===== src/rtl/synth_pkg.sv =====
// Note codes and tone tables shared by the melody sequencers and the tone generator.
package synth_pkg;

    localparam logic [3:0] NOTE_A3   = 4'd0;
    localparam logic [3:0] NOTE_B3   = 4'd1;
    localparam logic [3:0] NOTE_C_S4 = 4'd2;
    localparam logic [3:0] NOTE_D4   = 4'd3;
    localparam logic [3:0] NOTE_E4   = 4'd4;
    localparam logic [3:0] NOTE_F_S4 = 4'd5;
    localparam logic [3:0] NOTE_G_S4 = 4'd6;
    localparam logic [3:0] NOTE_A4   = 4'd7;
    localparam logic [3:0] NOTE_B4   = 4'd8;
    localparam logic [3:0] NOTE_C_S5 = 4'd9;
    localparam logic [3:0] NOTE_D5   = 4'd10;
    localparam logic [3:0] NOTE_E5   = 4'd11;
    localparam logic [3:0] NOTE_F_S5 = 4'd12;
    localparam logic [3:0] NOTE_G_S5 = 4'd13;
    localparam logic [3:0] NOTE_A5   = 4'd14;
    localparam logic [3:0] NOTE_REST = 4'd15;

    // A major scale, A3..A5, in centihertz; rest maps to 0.
    function automatic longint unsigned note_chz(input logic [3:0] n);
        case (n)
            4'd0:    return 64'd22000;
            4'd1:    return 64'd24694;
            4'd2:    return 64'd27718;
            4'd3:    return 64'd29366;
            4'd4:    return 64'd32963;
            4'd5:    return 64'd36999;
            4'd6:    return 64'd41530;
            4'd7:    return 64'd44000;
            4'd8:    return 64'd49388;
            4'd9:    return 64'd55437;
            4'd10:   return 64'd58733;
            4'd11:   return 64'd65926;
            4'd12:   return 64'd73999;
            4'd13:   return 64'd83061;
            4'd14:   return 64'd88000;
            default: return 64'd0;
        endcase
    endfunction

    // Half-period in clock cycles: clk_hz / (2 * Hz) = clk_hz * 50 / cHz.
    function automatic longint unsigned half_period(input longint unsigned clk_hz,
                                                    input logic [3:0] n);
        if (note_chz(n) == 64'd0) return 64'd0;
        return (clk_hz * 64'd50) / note_chz(n);
    endfunction

endpackage


===== src/rtl/note_synth_tone_voice.sv =====
// One square-wave voice: half-period counter restarted on every note change.
module tone_voice
    import synth_pkg::*;
#(
    parameter longint unsigned CLK_HZ = 50000000,
    parameter int              CNT_W  = 18
) (
    input  logic       clk,
    input  logic       reset,
    input  logic       en,
    input  logic [3:0] code,
    output logic       ph
);

    logic [CNT_W-1:0] reload_tab [16];

    for (genvar i = 0; i < 16; i++) begin : g_tab
        localparam longint unsigned HALF = half_period(CLK_HZ, 4'(i));
        if (i == int'(NOTE_REST)) begin : g_rest
            assign reload_tab[i] = '0;
        end else begin : g_note
            if (HALF < 64'd2 || HALF > (64'd1 << CNT_W)) begin : g_bad
                $error("tone_voice: half-period out of range for note %0d", i);
            end
            assign reload_tab[i] = CNT_W'(HALF - 64'd1);
        end
    end

    logic [CNT_W-1:0] cnt_q, cnt_d;
    logic             ph_q, ph_d;
    logic [3:0]       lc_q, lc_d;

    always_comb begin
        cnt_d = cnt_q;
        ph_d  = ph_q;
        lc_d  = lc_q;
        if (!en || code == NOTE_REST) begin
            // lc keeps tracking the code so a re-enable on the same note resumes at once
            cnt_d = '0;
            ph_d  = 1'b0;
            lc_d  = code;
        end else if (code != lc_q) begin
            cnt_d = reload_tab[code];
            ph_d  = 1'b0;
            lc_d  = code;
        end else if (cnt_q == '0) begin
            cnt_d = reload_tab[code];
            ph_d  = ~ph_q;
        end else begin
            cnt_d = cnt_q - CNT_W'(1);
        end
    end

    always_ff @(posedge clk) begin
        if (reset) begin
            cnt_q <= '0;
            ph_q  <= 1'b0;
            lc_q  <= NOTE_REST;
        end else begin
            cnt_q <= cnt_d;
            ph_q  <= ph_d;
            lc_q  <= lc_d;
        end
    end

    assign ph = ph_q;

endmodule


===== src/rtl/note_synth.sv =====
// Two-voice square-wave tone generator with 2-bit level and 1-bit delta-sigma outputs.
module note_synth
    import synth_pkg::*;
#(
    parameter longint unsigned CLK_HZ = 50000000,
    parameter int              CNT_W  = 18
) (
    input  logic       clk,
    input  logic       reset,
    input  logic       enable,
    input  logic [3:0] sound1,
    input  logic [3:0] sound2,
    output logic [1:0] audio_level,
    output logic       pdm_out
);

    localparam int NUM_VOICES = 2;

    // Inputs change off the sequencer's negedge, so capture them once here.
    logic [NUM_VOICES-1:0][3:0] n_q, n_d;
    logic                       en_q, en_d;
    logic [NUM_VOICES-1:0]      ph;
    logic [1:0]                 lvl_q, lvl_d;
    logic [1:0]                 acc_q, acc_d;
    logic                       pdm_q, pdm_d;
    logic [2:0]                 sum;

    for (genvar v = 0; v < NUM_VOICES; v++) begin : g_voice
        tone_voice #(
            .CLK_HZ(CLK_HZ),
            .CNT_W (CNT_W)
        ) u_voice (
            .clk  (clk),
            .reset(reset),
            .en   (en_q),
            .code (n_q[v]),
            .ph   (ph[v])
        );
    end

    always_comb begin
        n_d   = {sound2, sound1};
        en_d  = enable;
        lvl_d = {1'b0, ph[0]} + {1'b0, ph[1]};
        sum   = {1'b0, acc_q} + {1'b0, lvl_q};
        pdm_d = 1'b0;
        acc_d = sum[1:0];
        if (sum >= 3'd2) begin
            pdm_d = 1'b1;
            acc_d = 2'(sum - 3'd2);
        end
    end

    always_ff @(posedge clk) begin
        if (reset) begin
            n_q   <= {NOTE_REST, NOTE_REST};
            en_q  <= 1'b0;
            lvl_q <= 2'd0;
            acc_q <= 2'd0;
            pdm_q <= 1'b0;
        end else begin
            n_q   <= n_d;
            en_q  <= en_d;
            lvl_q <= lvl_d;
            acc_q <= acc_d;
            pdm_q <= pdm_d;
        end
    end

    assign audio_level = lvl_q;
    assign pdm_out     = pdm_q;

endmodule


===== config.mk =====
export PLATFORM = asap7
export DESIGN_NAME = note_synth
export DESIGN_NICKNAME = d
export VERILOG_FILES = /design/src/rtl/synth_pkg.sv /design/src/rtl/note_synth_tone_voice.sv /design/src/rtl/note_synth.sv
export SDC_FILE = /design/constraint.sdc
export NUM_CORES = 1
export LEC_CHECK = 0
export BUFFER_PORTS_ARGS = -buffer_cell BUFx3_ASAP7_75t_R
export CAP_MARGIN = 40
export CORE_MARGIN = 1
export CORE_UTILIZATION = 40
export CORNER = BC
export DETAILED_ROUTE_END_ITERATION = 8
export PLACE_DENSITY_LB_ADDON = 0.1
export SLEW_MARGIN = 10
export SYNTH_ARGS = -nofsm -noshare
export SYNTH_HDL_FRONTEND = slang
export SYNTH_SLANG_ARGS = --single-unit

===== constraint.sdc =====
# times in ps, capacitances in fF
create_clock -name clk -period 490 [get_ports clk]
set_clock_uncertainty 5 [all_clocks]
set_input_delay 98 -clock clk [delete_from_list [all_inputs] [get_ports clk]]
set_output_delay 98 -clock clk [all_outputs]
set_load 1 [all_outputs]

# Word level (Yosys, flattened, before mapping)
# Memory sizes are Yosys's and may differ from the RTL's.
# Index checks and enable logic that the tools add are counted.
[word_totals]
memories = 2
in_bits = 11
reg_bits = 60
output_inout_bits = 3
romBits = 576
word_cells = 55
[memory_table]
columns = ["memory", "depth", "word_bits", "rd", "rd_clocked_by_memory_dff", "write_ports", "line_no", "text"]
rows = [
  ["(no name shown)", 16, 18, 1, 0, 0, "note_synth_tone_voice.sv:43", "cnt_d = reload_tab[code];"],
  ["(no name shown)", 16, 18, 1, 0, 0, "note_synth_tone_voice.sv:43", ""],
]
[op_classes]
n_mux = 14
eq_ne = 4
n_bitwise = 4
addsub = 5
magnitude_cmp = 3
n_reduce_logical = 11
[ops]
columns = ["cell", "count"]
rows = [
  ["18-bit 2-to-1 mux", 8],
  ["18-bit zero test", 2],
  ["18-bit by 1-bit subtractor with 18-bit output (second input constant)", 2],
  ["4-bit 2-to-1 mux", 4],
  ["5-bit greater-or-equal comparator (second input constant)", 2],
  ["4-bit inverter with 5-bit output", 2],
  ["4-bit equality test (second input constant)", 2],
  ["4-bit inequality test", 2],
  ["3-bit OR reduction", 2],
  ["2-bit nonzero test", 2],
  ["2-bit OR reduction", 2],
  ["2-bit by 2-bit adder with 3-bit output", 1],
  ["3-bit by 2-bit greater-or-equal comparator with 1-bit output (second input constant)", 1],
  ["1-bit by 1-bit adder with 2-bit output", 1],
  ["1-bit logical OR", 2],
  ["2-bit 2-to-1 mux", 1],
  ["1-bit inverter", 2],
  ["2-bit subtractor (second input constant)", 1],
  ["1-bit zero test", 1],
  ["1-bit 2-to-1 mux", 1],
]

# Longest topological paths before layout
# Gate-level depths: netlist of the first run.
[depth]
ltp_word = 6
mapped_depth = 7
ltp_nobuf = 5

# Hierarchy
# Synthesis of the first run repeated with hierarchy kept, for this count alone.
[unflattened]
hier_cells = 418
hier_area_um2 = 53.931
[modules_own_cells]
columns = ["mod", "cells_per_inst", "seq_area_each_um2", "n_inst", "area_per_inst_um2"]
rows = [
  ["tone_voice at g_voice[1].u_voice", 183, 6.707, 1, 23.561],
  ["tone_voice at g_voice[0].u_voice", 185, 6.707, 1, 23.532],
  ["note_synth", 50, 4.082, 1, 6.838],
]

# Least setup slack after synthesis of the first run
# No wires, ideal clock.
[synth_path]
path_kind = "register -> register"
start = "register g_voice[0].u_voice.cnt_q[3]"
end = "register g_voice[0].u_voice.cnt_q[10]"
path_stages_with_launch = 8
required_time_ps = 469.9
setup_ps = 15.1
path_buffers = 2
slack_ps = 274.2
synth_period_minus_slack_ps = 215.8
t_arrival_ps = 195.7
cell_sequence = "DFFHQNx1 AND3x1 BUFx2 AND5x2 AO21x2 BUFx6f AND3x1 OA21x2"
[synth_between]
elab_chain_cells = 3
elab_cells_between_ends = 4
classes_between = "add/sub (1); mux (2); reduce/logical (1)"
[synth_rtl]
columns = ["element", "line_no", "text"]
rows = [
  ["from (decl)", "note_synth_tone_voice.sv:29", "logic [CNT_W-1:0] cnt_q, cnt_d;"],
  ["from (signal assigned)", "note_synth_tone_voice.sv:60", "cnt_q <= cnt_d;"],
  ["18-bit by 1-bit subtractor with 18-bit output or 18-bit zero test (tied branches)", "note_synth_tone_voice.sv:50, note_synth_tone_voice.sv:46", ""],
  ["18-bit 2-to-1 mux *", "note_synth_tone_voice.sv:46", "end else if (cnt_q == '0) begin"],
  ["18-bit 2-to-1 mux *", "note_synth_tone_voice.sv:42", "end else if (code != lc_q) begin"],
]
# Mark *: on every way between the ends. The rest lies on a longest branch, timed or not.
# A chain may end at the register's enable or synchronous reset.

# Worst setup path in the final report of the first run
[layout_path]
start = "register n_q[7] in the netlist's numbering"
end = "register g_voice[1].u_voice.cnt_q[4]"
[layout_between]
elab_chain_cells = 6
elab_cells_between_ends = 10
classes_between = "eq/ne (2); mux (4); bitwise (1); reduce/logical (2); memory (1)"
[layout_rtl]
columns = ["element", "line_no", "text"]
rows = [
  ["from (decl)", "note_synth.sv:20", "logic [NUM_VOICES-1:0][3:0] n_q, n_d;"],
  ["from (signal assigned)", "note_synth.sv:56", "n_q <= {NOTE_REST, NOTE_REST};"],
  ["from (signal assigned)", "note_synth.sv:62", "n_q <= n_d;"],
  ["4-bit inverter with 5-bit output (implied by the code)", "note_synth_tone_voice.sv:43, note_synth_tone_voice.sv:47", ""],
  ["memory read 16 x 18 bit", "-", ""],
  ["18-bit 2-to-1 mux (implied by the code) (2 in a row)", "note_synth_tone_voice.sv:43", ""],
  ["18-bit 2-to-1 mux", "note_synth_tone_voice.sv:46", ""],
  ["18-bit 2-to-1 mux", "note_synth_tone_voice.sv:42", ""],
  ["to (signal assigned)", "note_synth_tone_voice.sv:60", ""],
  ["to (decl)", "note_synth_tone_voice.sv:29", ""],
]
# Several ways; a longest one is shown, not always the timed one. The select of a mux whose other input is x is not followed.

==> results of run 1 <==
==> critical path: cells and delay by family, from the launching register on <==
| kind | cells | cell delay (ps) |
|---|---|---|
| flops | 1 | 96 |
| compound gates | 3 | 94 |
| xor+xnor | 1 | 38 |
| simple gates | 1 | 34 |
==> path summary, 6_finish.rpt <==
kind                                                endpoint  slack, ps  cells after the start
worst max register to register   g_voice[1].u_voice.cnt_q[4]        212                      5
worst min register to register  g_voice[0].u_voice.cnt_q[16]         40                      1
worst max-delay path             g_voice[1].u_voice.cnt_q[4]        212                      5
worst min-delay path            g_voice[0].u_voice.cnt_q[16]         40                      1
==> sequential cells by signal, summed over array words and instances, names as in the netlist <==
name,flops
n_q,8
en_q,1
g_voice.u_voice.cnt_q,36
acc_q,2
pdm_out,1
audio_level,2
g_voice.u_voice.ph,2
g_voice.u_voice.lc_q,8
==> cells in the final DEF (no fill, tap or decap) <==
| cell type | count |
|---|---|
| AO21x1 | 36 |
| AO31x2 | 2 |
| NOR2x1 | 15 |
| AND5x1 | 2 |
| OR4x1 | 5 |
| XOR2x2 | 14 |
| AO21x2 | 2 |
| OR4x2 | 1 |
| OR2x2 | 16 |
| OR3x1 | 9 |
| AOI211x1 | 4 |
| MAJx2 | 1 |
| NAND2x1 | 32 |
| AND4x1 | 14 |
| OA21x2 | 33 |
| AO32x1 | 1 |
| AO22x1 | 1 |
| BUFx4 | 9 |
| AND3x1 | 44 |
| BUFx4f | 1 |
| AOI21x1 | 13 |
| BUFx3 | 14 |
| NAND3x1 | 2 |
| AND4x2 | 5 |
| DFFHQNx1 | 60 |
| AO221x1 | 5 |
| BUFx6f | 1 |
| OA31x2 | 1 |
| BUFx2 | 4 |
| INVx1 | 21 |
| BUFx12 | 2 |
| AND5x2 | 2 |
| AOI22x1 | 1 |
| XNOR2x2 | 23 |
| OAI21x1 | 2 |
| AND2x2 | 22 |
| OA211x2 | 20 |
==> layer usage <==
layer  share of wire  global-route usage  up-vias
M1                 -                   -     1541
M3              0.44              0.1068      177
M7                 0                   0        -
M2              0.46              0.1744     2038
M4             0.079             0.01723       13
M6                 0                   0        0
M5             0.018             0.02312        0
==> report_power, final <==
| group | switching (uW) | leakage, uW | internal, uW | total [uW] |
|---|---|---|---|---|
| Combinational | 59.2 | 0.0303 | 79.4 | 139 |
| Clock | 66.3 | 0.00140 | 86.2 | 152 |
| Sequential | 14.0 | 0.00940 | 192 | 206 |
| Total | 139 | 0.0411 | 357 | 497 |
==> kinds of logic after synthesis <==
group           after synthesis  share of synthesized area
simple gates                169                     0.2821
compound gates              121                     0.2370
flops                        60                     0.3114
buf+inv                      52                    0.06151
xor+xnor                     37                     0.1056
fa+ha+maj                     1                   0.002336
==> stage by stage <==
stage / setup WS [ps] / cell area (sq um) / power [uW] / hold slack (ps) / utilization
after floorplan: 274.2 / 56.18 / 340.5 / 37.74 / -
after global placement: 164.6 / 57.37 / 349.5 / 39.73 / 0.4198
after detailed placement: 161.1 / 57.52 / 350.1 / 39.70 / 0.4208
after CTS: 215.0 / 59.31 / 500.0 / 40.44 / 0.4340
after global routing: 204.7 / 59.31 / 512.3 / 41.32 / 0.4340
final: 211.6 / 59.31 / 496.8 / 40.46 / 0.4340
==> area by class of cell <==
| class | count | area (sq um) |
|---|---|---|
| clock buffers | 16 | 1.793 |
| flip-flops and latches | 60 | 17.50 |
| fillers | 669 | 77.36 |
| well taps | 86 | 2.508 |
| repair buffers | 15 | 1.371 |
| multi-input cells | 328 | 35.23 |
| inverters | 21 | 0.9185 |
==> results.sh, run 1 <==
export IMPL_status="finished, final reports clean"
export IMPL_vias_per_cell=7.165
export IMPL_dp_cells=510
export IMPL_hp_class="reg -> reg"
export IMPL_async_reset_ff_frac=0
export IMPL_crit_arrival_ps=316
export IMPL_globalRouteOverflowTotal=0
export IMPL_finalSetupViolCount=0
export IMPL_gp_congestion=0.5330
export IMPL_worst_path_largest_cell_delay_ps=96
export IMPL_cp_startpoint="n_q[7]"
export IMPL_coreArea_sq_um=136.7
export IMPL_worst_slew_pin_slew_ps=144.4
export IMPL_dr_wl_m4_um=79
export IMPL_synth_cell_types=34
export IMPL_fin_nets=446
export IMPL_grt_max_degree=26
export IMPL_cts_setup_buffers=0
export IMPL_diodes=0
export IMPL_ioPinCount=14
export IMPL_num_vias=3769
export IMPL_min_from="g_voice[0].u_voice.cnt_q[16]"
export IMPL_synthFlopType="DFFHQNx1"
export IMPL_final_setup_tns_ps=0
export IMPL_ctsRootBufferMaster="BUFx4"
export IMPL_ctsHoldBuffers=0
export IMPL_synth_seq_cells=60
export IMPL_fmax_ghz=3.592
export IMPL_startpoint_type="flip-flop"
export IMPL_num_rows=43
export IMPL_initial_core_util=0.4110
export IMPL_vdd_ir_drop_max_v=0.002389
export IMPL_clkSlewWorstSetupHoldPaths_ps=15
export IMPL_wl_m2_um=462
export IMPL_clockBufferDepth=2
export IMPL_crit_slowest_cell="DFFHQNx1"
export IMPL_clk_latency_ps=46
export IMPL_netlist_area_sq_um=56.18
export IMPL_drv_cap=0
export IMPL_cts_buffers_inserted=9
export IMPL_drive_above_1_share=0.3932
export IMPL_r2r_start="n_q[7]"
export IMPL_grt_pass1_vias=3352
export IMPL_die_w_um=13.85
export IMPL_grt_pass1_wl_mm=1.627
export IMPL_cts_tree="built"
export IMPL_p_leak_uw=0.04111
export IMPL_powerDensity_nw_per_um2=8376
export IMPL_ant_nets=0
export IMPL_yosysWarnings=1
export IMPL_drv_slew=0
export IMPL_critPathCaptureType="flip-flop"
export IMPL_postCtsResizedCells=0
export IMPL_track_usage=0.06505
export IMPL_path_cells="XOR2x2, OR4x1, AO31x2, OA211x2, OA21x2"
export IMPL_rsz0062_at_grt="false"
export IMPL_finalCritPeriodShare=0.5681
export IMPL_dp_hpwl_um=675.2
export IMPL_critPathRequiredTime_ps=528
export IMPL_wirelength_um=998
export IMPL_drc_errors=0
export IMPL_dr_pass1_iters=6
export IMPL_yosysSeqAreaShare=0.3114
export IMPL_synth_net_count=451
export IMPL_port_buffers=13
export IMPL_ys_top_cells_by_area="DFFHQNx1 (31%), AND3x1 (6.9%), XNOR2x2 (6.6%), OA21x2 (6.0%), AO21x1 (5.6%)"
export IMPL_final_instance_count_excl_fill=526
export IMPL_finalHoldViolCount=0
export IMPL_dr_wl_m3_um=437
export IMPL_wire_per_inst_um=1.897
export IMPL_cts_sinks=60
export IMPL_crit_fanout=25
export IMPL_slew_headroom=0.5487
export IMPL_avgSynthCellArea_sq_um=0.1277
export IMPL_ys_top_cells_by_count="DFFHQNx1 (60), AND3x1 (44), AO21x1 (36)"
export IMPL_htreeDepth=3
export IMPL_die_h_um=13.85
export IMPL_synthCells=440
export IMPL_post_route_min_period_ps=278.4
export IMPL_syn2layout_area_growth_pct=5.580
export IMPL_die_area_sq_um=191.8
export IMPL_synth_top_area_frac=0.3114
export IMPL_drt_iter0_markers=104
export IMPL_criticalPathCategory="reg -> reg"
export IMPL_synth_top_area_cell="DFFHQNx1"
export IMPL_synth_most_common_cell="DFFHQNx1"
(Power assumes the default switching activity.)
==> inputs of run 2 (changes only) <==
clock period = 230 ps   (was 490 ps; I/O delays follow)
==> run 2 against run 1 <==
Against the previous run: fmax grew 28%; via count grew 1.1%; first-iteration DRC count grew 0.96%; utilization grew 1.5 points; count of clock-buffer cells in the layout shrank 2; critical path depth grew 1; sequential power grew 100%; final area grew 3.5%; non-clock buffer count grew 23; worst setup slack lost 200 ps; cell count grew 4.0%; flip-flop and latch count is the same; highest routed layer unchanged.
==> results.sh, run 2 (synthesis gave the netlist of run 1 again) <==
export IMPL_initial_core_util=0.4110
export IMPL_crit_arrival_ps=255
export IMPL_finalSetupViolCount=0
export IMPL_drv_cap=0
export IMPL_grt_pass1_vias=3468
export IMPL_num_rows=43
export IMPL_final_setup_tns_ps=0
export IMPL_startpoint_type="flip-flop"
export IMPL_htreeDepth=3
export IMPL_ctsRootBufferMaster="BUFx4"
export IMPL_drt_iter0_markers=105
export IMPL_worst_path_largest_cell_delay_ps=45
export IMPL_status="finished, final reports clean"
export IMPL_wirelength_um=995
export IMPL_holdWs_ps=5.457
export IMPL_clockBufferDepth=2
export IMPL_p_total_uw=1070
export IMPL_fin_nets=469
export IMPL_grtUsagem3=0.1119
export IMPL_wire_per_inst_um=1.819
export IMPL_finalHoldViolCount=0
export IMPL_largest_reg_flops=36
export IMPL_cp_common_cell="AND5x2"
export IMPL_port_buffers=13
export IMPL_clkSlewWorstSetupHoldPaths_ps=15
export IMPL_final_cell_mix="DFFHQNx1 (60), AND3x1 (44), AO21x1 (36), BUFx3 (36), OA21x2 (33)"
export IMPL_pre_cts_ws_ps=10.44
export IMPL_globalRouteOverflowTotal=0
export IMPL_syn2layout_area_growth_pct=9.239
export IMPL_register_area_sq_um=17.50
export IMPL_drive_above_1_share=0.4208
export IMPL_coreArea_sq_um=136.7
export IMPL_crit_slowest_cell="DFFHQNx1"
export IMPL_powerDensity_nw_per_um2=17440
export IMPL_finalCritPeriodShare=0.9432
export IMPL_cts_buffers_inserted=9
export IMPL_cts_sinks=60
export IMPL_slew_headroom=0.7553
export IMPL_layout_setup_ws_ps=13.06
export IMPL_diodes=0
export IMPL_ioPinCount=14
export IMPL_rsz0062_at_grt="false"
export IMPL_track_usage=0.06500
export IMPL_drc_errors=0
export IMPL_num_vias=3810
export IMPL_p_leak_uw=0.04365
export IMPL_top_register="g_voice.u_voice.cnt_q"
export IMPL_placed_cell_area_sq_um=59.59
export IMPL_dp_hpwl_um=716.5
export IMPL_die_h_um=13.85
export IMPL_ctsHoldBuffers=0
export IMPL_postCtsResizedCells=0
export IMPL_cts_setup_buffers=0
export IMPL_use_m4=0.01621
export IMPL_die_area_sq_um=191.8
export IMPL_drv_slew=0
export IMPL_vias_per_cell=6.965
export IMPL_vdd_ir_drop_max_v=0.004683
export IMPL_cts_tree="built"
export IMPL_m2_usage=0.1712
export IMPL_worst_slew_pin_slew_ps=78.30
export IMPL_dr_pass1_iters=4
export IMPL_reg_largest_list="g_voice.u_voice.cnt_q: 36 flops, g_voice.u_voice.lc_q: 8 flops, n_q: 8 flops"
export IMPL_critPathRequiredTime_ps=268
export IMPL_gp_congestion=0.5256
export IMPL_final_common_cell="DFFHQNx1"
export IMPL_post_route_min_period_ps=216.9
export IMPL_path_cells="AND5x2, AND5x2, AOI21x1, BUFx6f, OR4x1, OA211x2"
export IMPL_busiest_layer="M2"
export IMPL_fillCellCount=661
export IMPL_hp_class="in -> reg"
export IMPL_multi_input_area_sq_um=35.23
export IMPL_criticalPathCategory="reg -> reg"
export IMPL_fmax_ghz=4.610
export IMPL_grt_max_degree=25
export IMPL_critPathCaptureType="flip-flop"
export IMPL_die_w_um=13.85
export IMPL_clk_latency_ps=45
export IMPL_final_cell_area_sq_um=61.37
export IMPL_ant_nets=0
export IMPL_crit_fanout=18
export IMPL_grt_pass1_wl_mm=1.634
-- run 2: cell count changes in the layout (fill, tap and decap cells not counted) --
cell    before  now
BUFx12       2    0
BUFx2        4    1
BUFx24       0    1
BUFx3       14   36
BUFx4f       1    3
BUFx6f       1    2
-- run 2: power by group --
group,switching (uW),total [uW],internal (uW),leakage (uW)
Combinational,146,322,176,0.0328
Clock,140,327,188,0.00145
Sequential,12.2,421,409,0.00940
-- run 2: path summary, 6_finish.rpt --
check                           slack [ps]  cells past startpoint                   startpoint                            to
worst min-delay path                     5                      2                       enable                          en_q
worst min register to register          37                      1                       n_q[5]    g_voice[1].u_voice.lc_q[1]
worst max register to register          13                      6  g_voice[0].u_voice.cnt_q[6]  g_voice[0].u_voice.cnt_q[15]
worst max-delay path                    13                      6  g_voice[0].u_voice.cnt_q[6]  g_voice[0].u_voice.cnt_q[15]
-- run 2: area by class of cell --
cell class                      instances  area share
Clock buffer                           14     0.02899
Inverter                               21     0.01497
Multi-Input combinational cell        328      0.5740
Sequential cell                        60      0.2851
Tap cell                               86     0.04086
Timing Repair Buffer                   38     0.05607
-- run 2: critical path, delay by kind of cell, from the launching register on --
family                 cells  cell delay, ps
AO/OA/AOI/OAI              2              37
buffers and inverters      1              19
flip-flops                 1              45
AND/OR/NAND/NOR            3             106
-- run 2: metrics by stage --
step / utilization / instances
2_1_floorplan: - / 440
3_3_place_gp: 0.4360 / 533
3_5_place_dp: 0.4360 / 533
4_1_cts: 0.4490 / 547
5_1_grt: 0.4490 / 547
6_report: 0.4490 / 547
-- run 2: routing by layer --
| layer | share of wire | routed length [um] |
|---|---|---|
| M2 | 0.48 | 477 |
| M3 | 0.45 | 443 |
| M4 | 0.057 | 57 |
| M5 | 0.016 | 16 |
| M6 | 0 | 0 |
| M7 | 0 | 0 |
==> inputs of run 3 (changes only) <==
BUFFER_PORTS_ARGS = -buffer_cell BUFx2_ASAP7_75t_R   (was -buffer_cell BUFx3_ASAP7_75t_R)
==> run 3 against run 2 <==
Against the previous run: first-iteration DRC count decreased by 1.9%; wire length increased by 3.6%; clock power decreased by 25%; final area decreased by 0.24%; critical path depth unchanged; via count increased by 1.8%; sequential share of layout area increased by 0.068 points; utilization decreased by 0.11 points; fmax increased by 1.4%; register-to-register slack improved by 3 ps; flip-flop and latch count unchanged; global-route usage increased by 0.22 points.
==> results.sh, run 3 (synthesis gave the netlist of run 1 again) <==
export IMPL_status="finished, final reports clean"
export IMPL_final_setup_tns_ps=0
export IMPL_gp_congestion=0.5390
export IMPL_drv_cap=0
export IMPL_powerDensity_nw_per_um2=16240
export IMPL_hp_class="in -> reg"
export IMPL_r2r_start="n_q[5]"
export IMPL_htreeDepth=3
export IMPL_track_usage=0.06720
export IMPL_grt_max_degree=25
export IMPL_cts_setup_buffers=0
export IMPL_drt_iter0_markers=103
export IMPL_ctsHoldBuffers=0
export IMPL_vias_per_cell=7.042
export IMPL_die_h_um=13.85
export IMPL_num_vias=3880
export IMPL_top_register="g_voice.u_voice.cnt_q"
export IMPL_dp_hpwl_um=737.9
export IMPL_port_buffers=13
export IMPL_grt_pass1_vias=3485
export IMPL_r2r_end="g_voice[1].u_voice.cnt_q[3]"
export IMPL_wire_per_inst_um=1.871
export IMPL_globalRouteOverflowTotal=0
export IMPL_clkSlewWorstSetupHoldPaths_ps=14
export IMPL_worst_slew_pin_slew_ps=75.67
export IMPL_postCtsResizedCells=0
export IMPL_final_instance_count_excl_fill=551
export IMPL_fin_nets=474
export IMPL_finalHoldViolCount=0
export IMPL_die_w_um=13.85
export IMPL_num_rows=43
export IMPL_reg_largest_list="g_voice.u_voice.cnt_q: 36 flops, g_voice.u_voice.lc_q: 8 flops, n_q: 8 flops"
export IMPL_ioPinCount=14
export IMPL_ctsRootBufferMaster="BUFx4"
export IMPL_finalSetupViolCount=0
export IMPL_crit_arrival_ps=251
export IMPL_syn2layout_area_growth_pct=8.979
export IMPL_initial_core_util=0.4110
export IMPL_drc_errors=0
export IMPL_ant_nets=0
export IMPL_cts_sinks=60
export IMPL_r2r_slack_ps=16
export IMPL_final_cell_mix="DFFHQNx1 (60), AND3x1 (44), AO21x1 (36)"
export IMPL_drive_above_1_share=0.4258
export IMPL_diodes=0
export IMPL_startpoint_type="flip-flop"
export IMPL_grt_pass1_wl_mm=1.673
export IMPL_rsz0062_at_grt="false"
export IMPL_p_leak_uw=0.04351
export IMPL_drv_slew=0
export IMPL_fmax_ghz=4.673
export IMPL_final_common_cell="DFFHQNx1"
export IMPL_coreArea_sq_um=136.7
export IMPL_hold_depth=2
export IMPL_cts_tree="built"
export IMPL_wirelength_mm=1.031
export IMPL_holdWs_ps=6.532
export IMPL_largest_reg_flops=36
export IMPL_die_area_sq_um=191.8
export IMPL_clockBufferDepth=2
export IMPL_dr_pass1_iters=4
export IMPL_min_from="enable"
export IMPL_worstHoldEndpoint="en_q"
export IMPL_slew_headroom=0.7635
export IMPL_dp_cells=538
export IMPL_post_route_min_period_ps=214.0
export IMPL_clk_latency_ps=45
export IMPL_vdd_ir_drop_max_v=0.003704
export IMPL_critPathCaptureType="flip-flop"
export IMPL_criticalPathCategory="reg -> reg"
export IMPL_crit_fanout=24
export IMPL_cts_buffers_inserted=9
export IMPL_rr_worst_depth=6
export IMPL_critPathRequiredTime_ps=267
export IMPL_finalCritPeriodShare=0.9304
-- run 3: cell count changes in the layout (fill, tap and decap cells not counted), sizes merged --
cell and delta:
BUF +4
-- run 3: metal layers --
metal | global-route usage | part of all wire | up-vias | routed length [um]
M1 | - | - | 1594 | -
M2 | 0.1757 | 0.47 | 2120 | 481
M3 | 0.1141 | 0.45 | 153 | 465
M4 | 0.01949 | 0.063 | 13 | 65
M5 | 0.02183 | 0.017 | 0 | 18
M6 | 0 | 0 | 0 | 0
M7 | 0 | 0 | - | 0
-- run 3: how the worst max path moves through the flow --
stage,from,endpoint,cells past startpoint
2_1_floorplan,g_voice[0].u_voice.cnt_q[3],g_voice[0].u_voice.cnt_q[10],7
3_3_place_gp,g_voice[0].u_voice.cnt_q[2],g_voice[0].u_voice.cnt_q[15],6
3_5_place_dp,g_voice[0].u_voice.cnt_q[2],g_voice[0].u_voice.cnt_q[3],6
4_1_cts,n_q[5],g_voice[1].u_voice.cnt_q[3],6
5_1_grt,n_q[5],g_voice[1].u_voice.cnt_q[3],6
6_report,n_q[5],g_voice[1].u_voice.cnt_q[3],6
-- run 3: report_power, final --
| group | switching [uW] | internal, uW |
|---|---|---|
| Clock | 130 | 115 |
| Combinational | 148 | 180 |
| Sequential | 12.2 | 409 |
| Total | 290 | 704 |
-- run 3: final cells by class --
class,instances,area (sq um)
Fill cell,698,75.45
Multi-Input combinational cell,328,35.23
Sequential cell,60,17.50
Timing Repair Buffer,43,3.864
Tap cell,86,2.508
Clock buffer,13,1.210
Inverter,21,0.9185
-- run 3: worst max-delay path: stages, from the launching register on --
cell and delay (ps):
DFFHQNx1 48, BUFx3 32, NOR2x1 20, AOI211x1 15
BUFx3 27, OA211x2 38, OR2x2 16
-- run 3: metrics by stage --
stage                 util  worst slack (ps)  total power [uW]  cell area [sq um]
floorplan                -             14.20             725.4              56.18
global placement    0.4391             18.04             761.6              60.01
CTS                 0.4479             18.19              1001              61.22
detailed placement  0.4391             15.78             761.4              60.01
finish              0.4479             16.00             994.0              61.22
global route        0.4479             7.496              1029              61.22
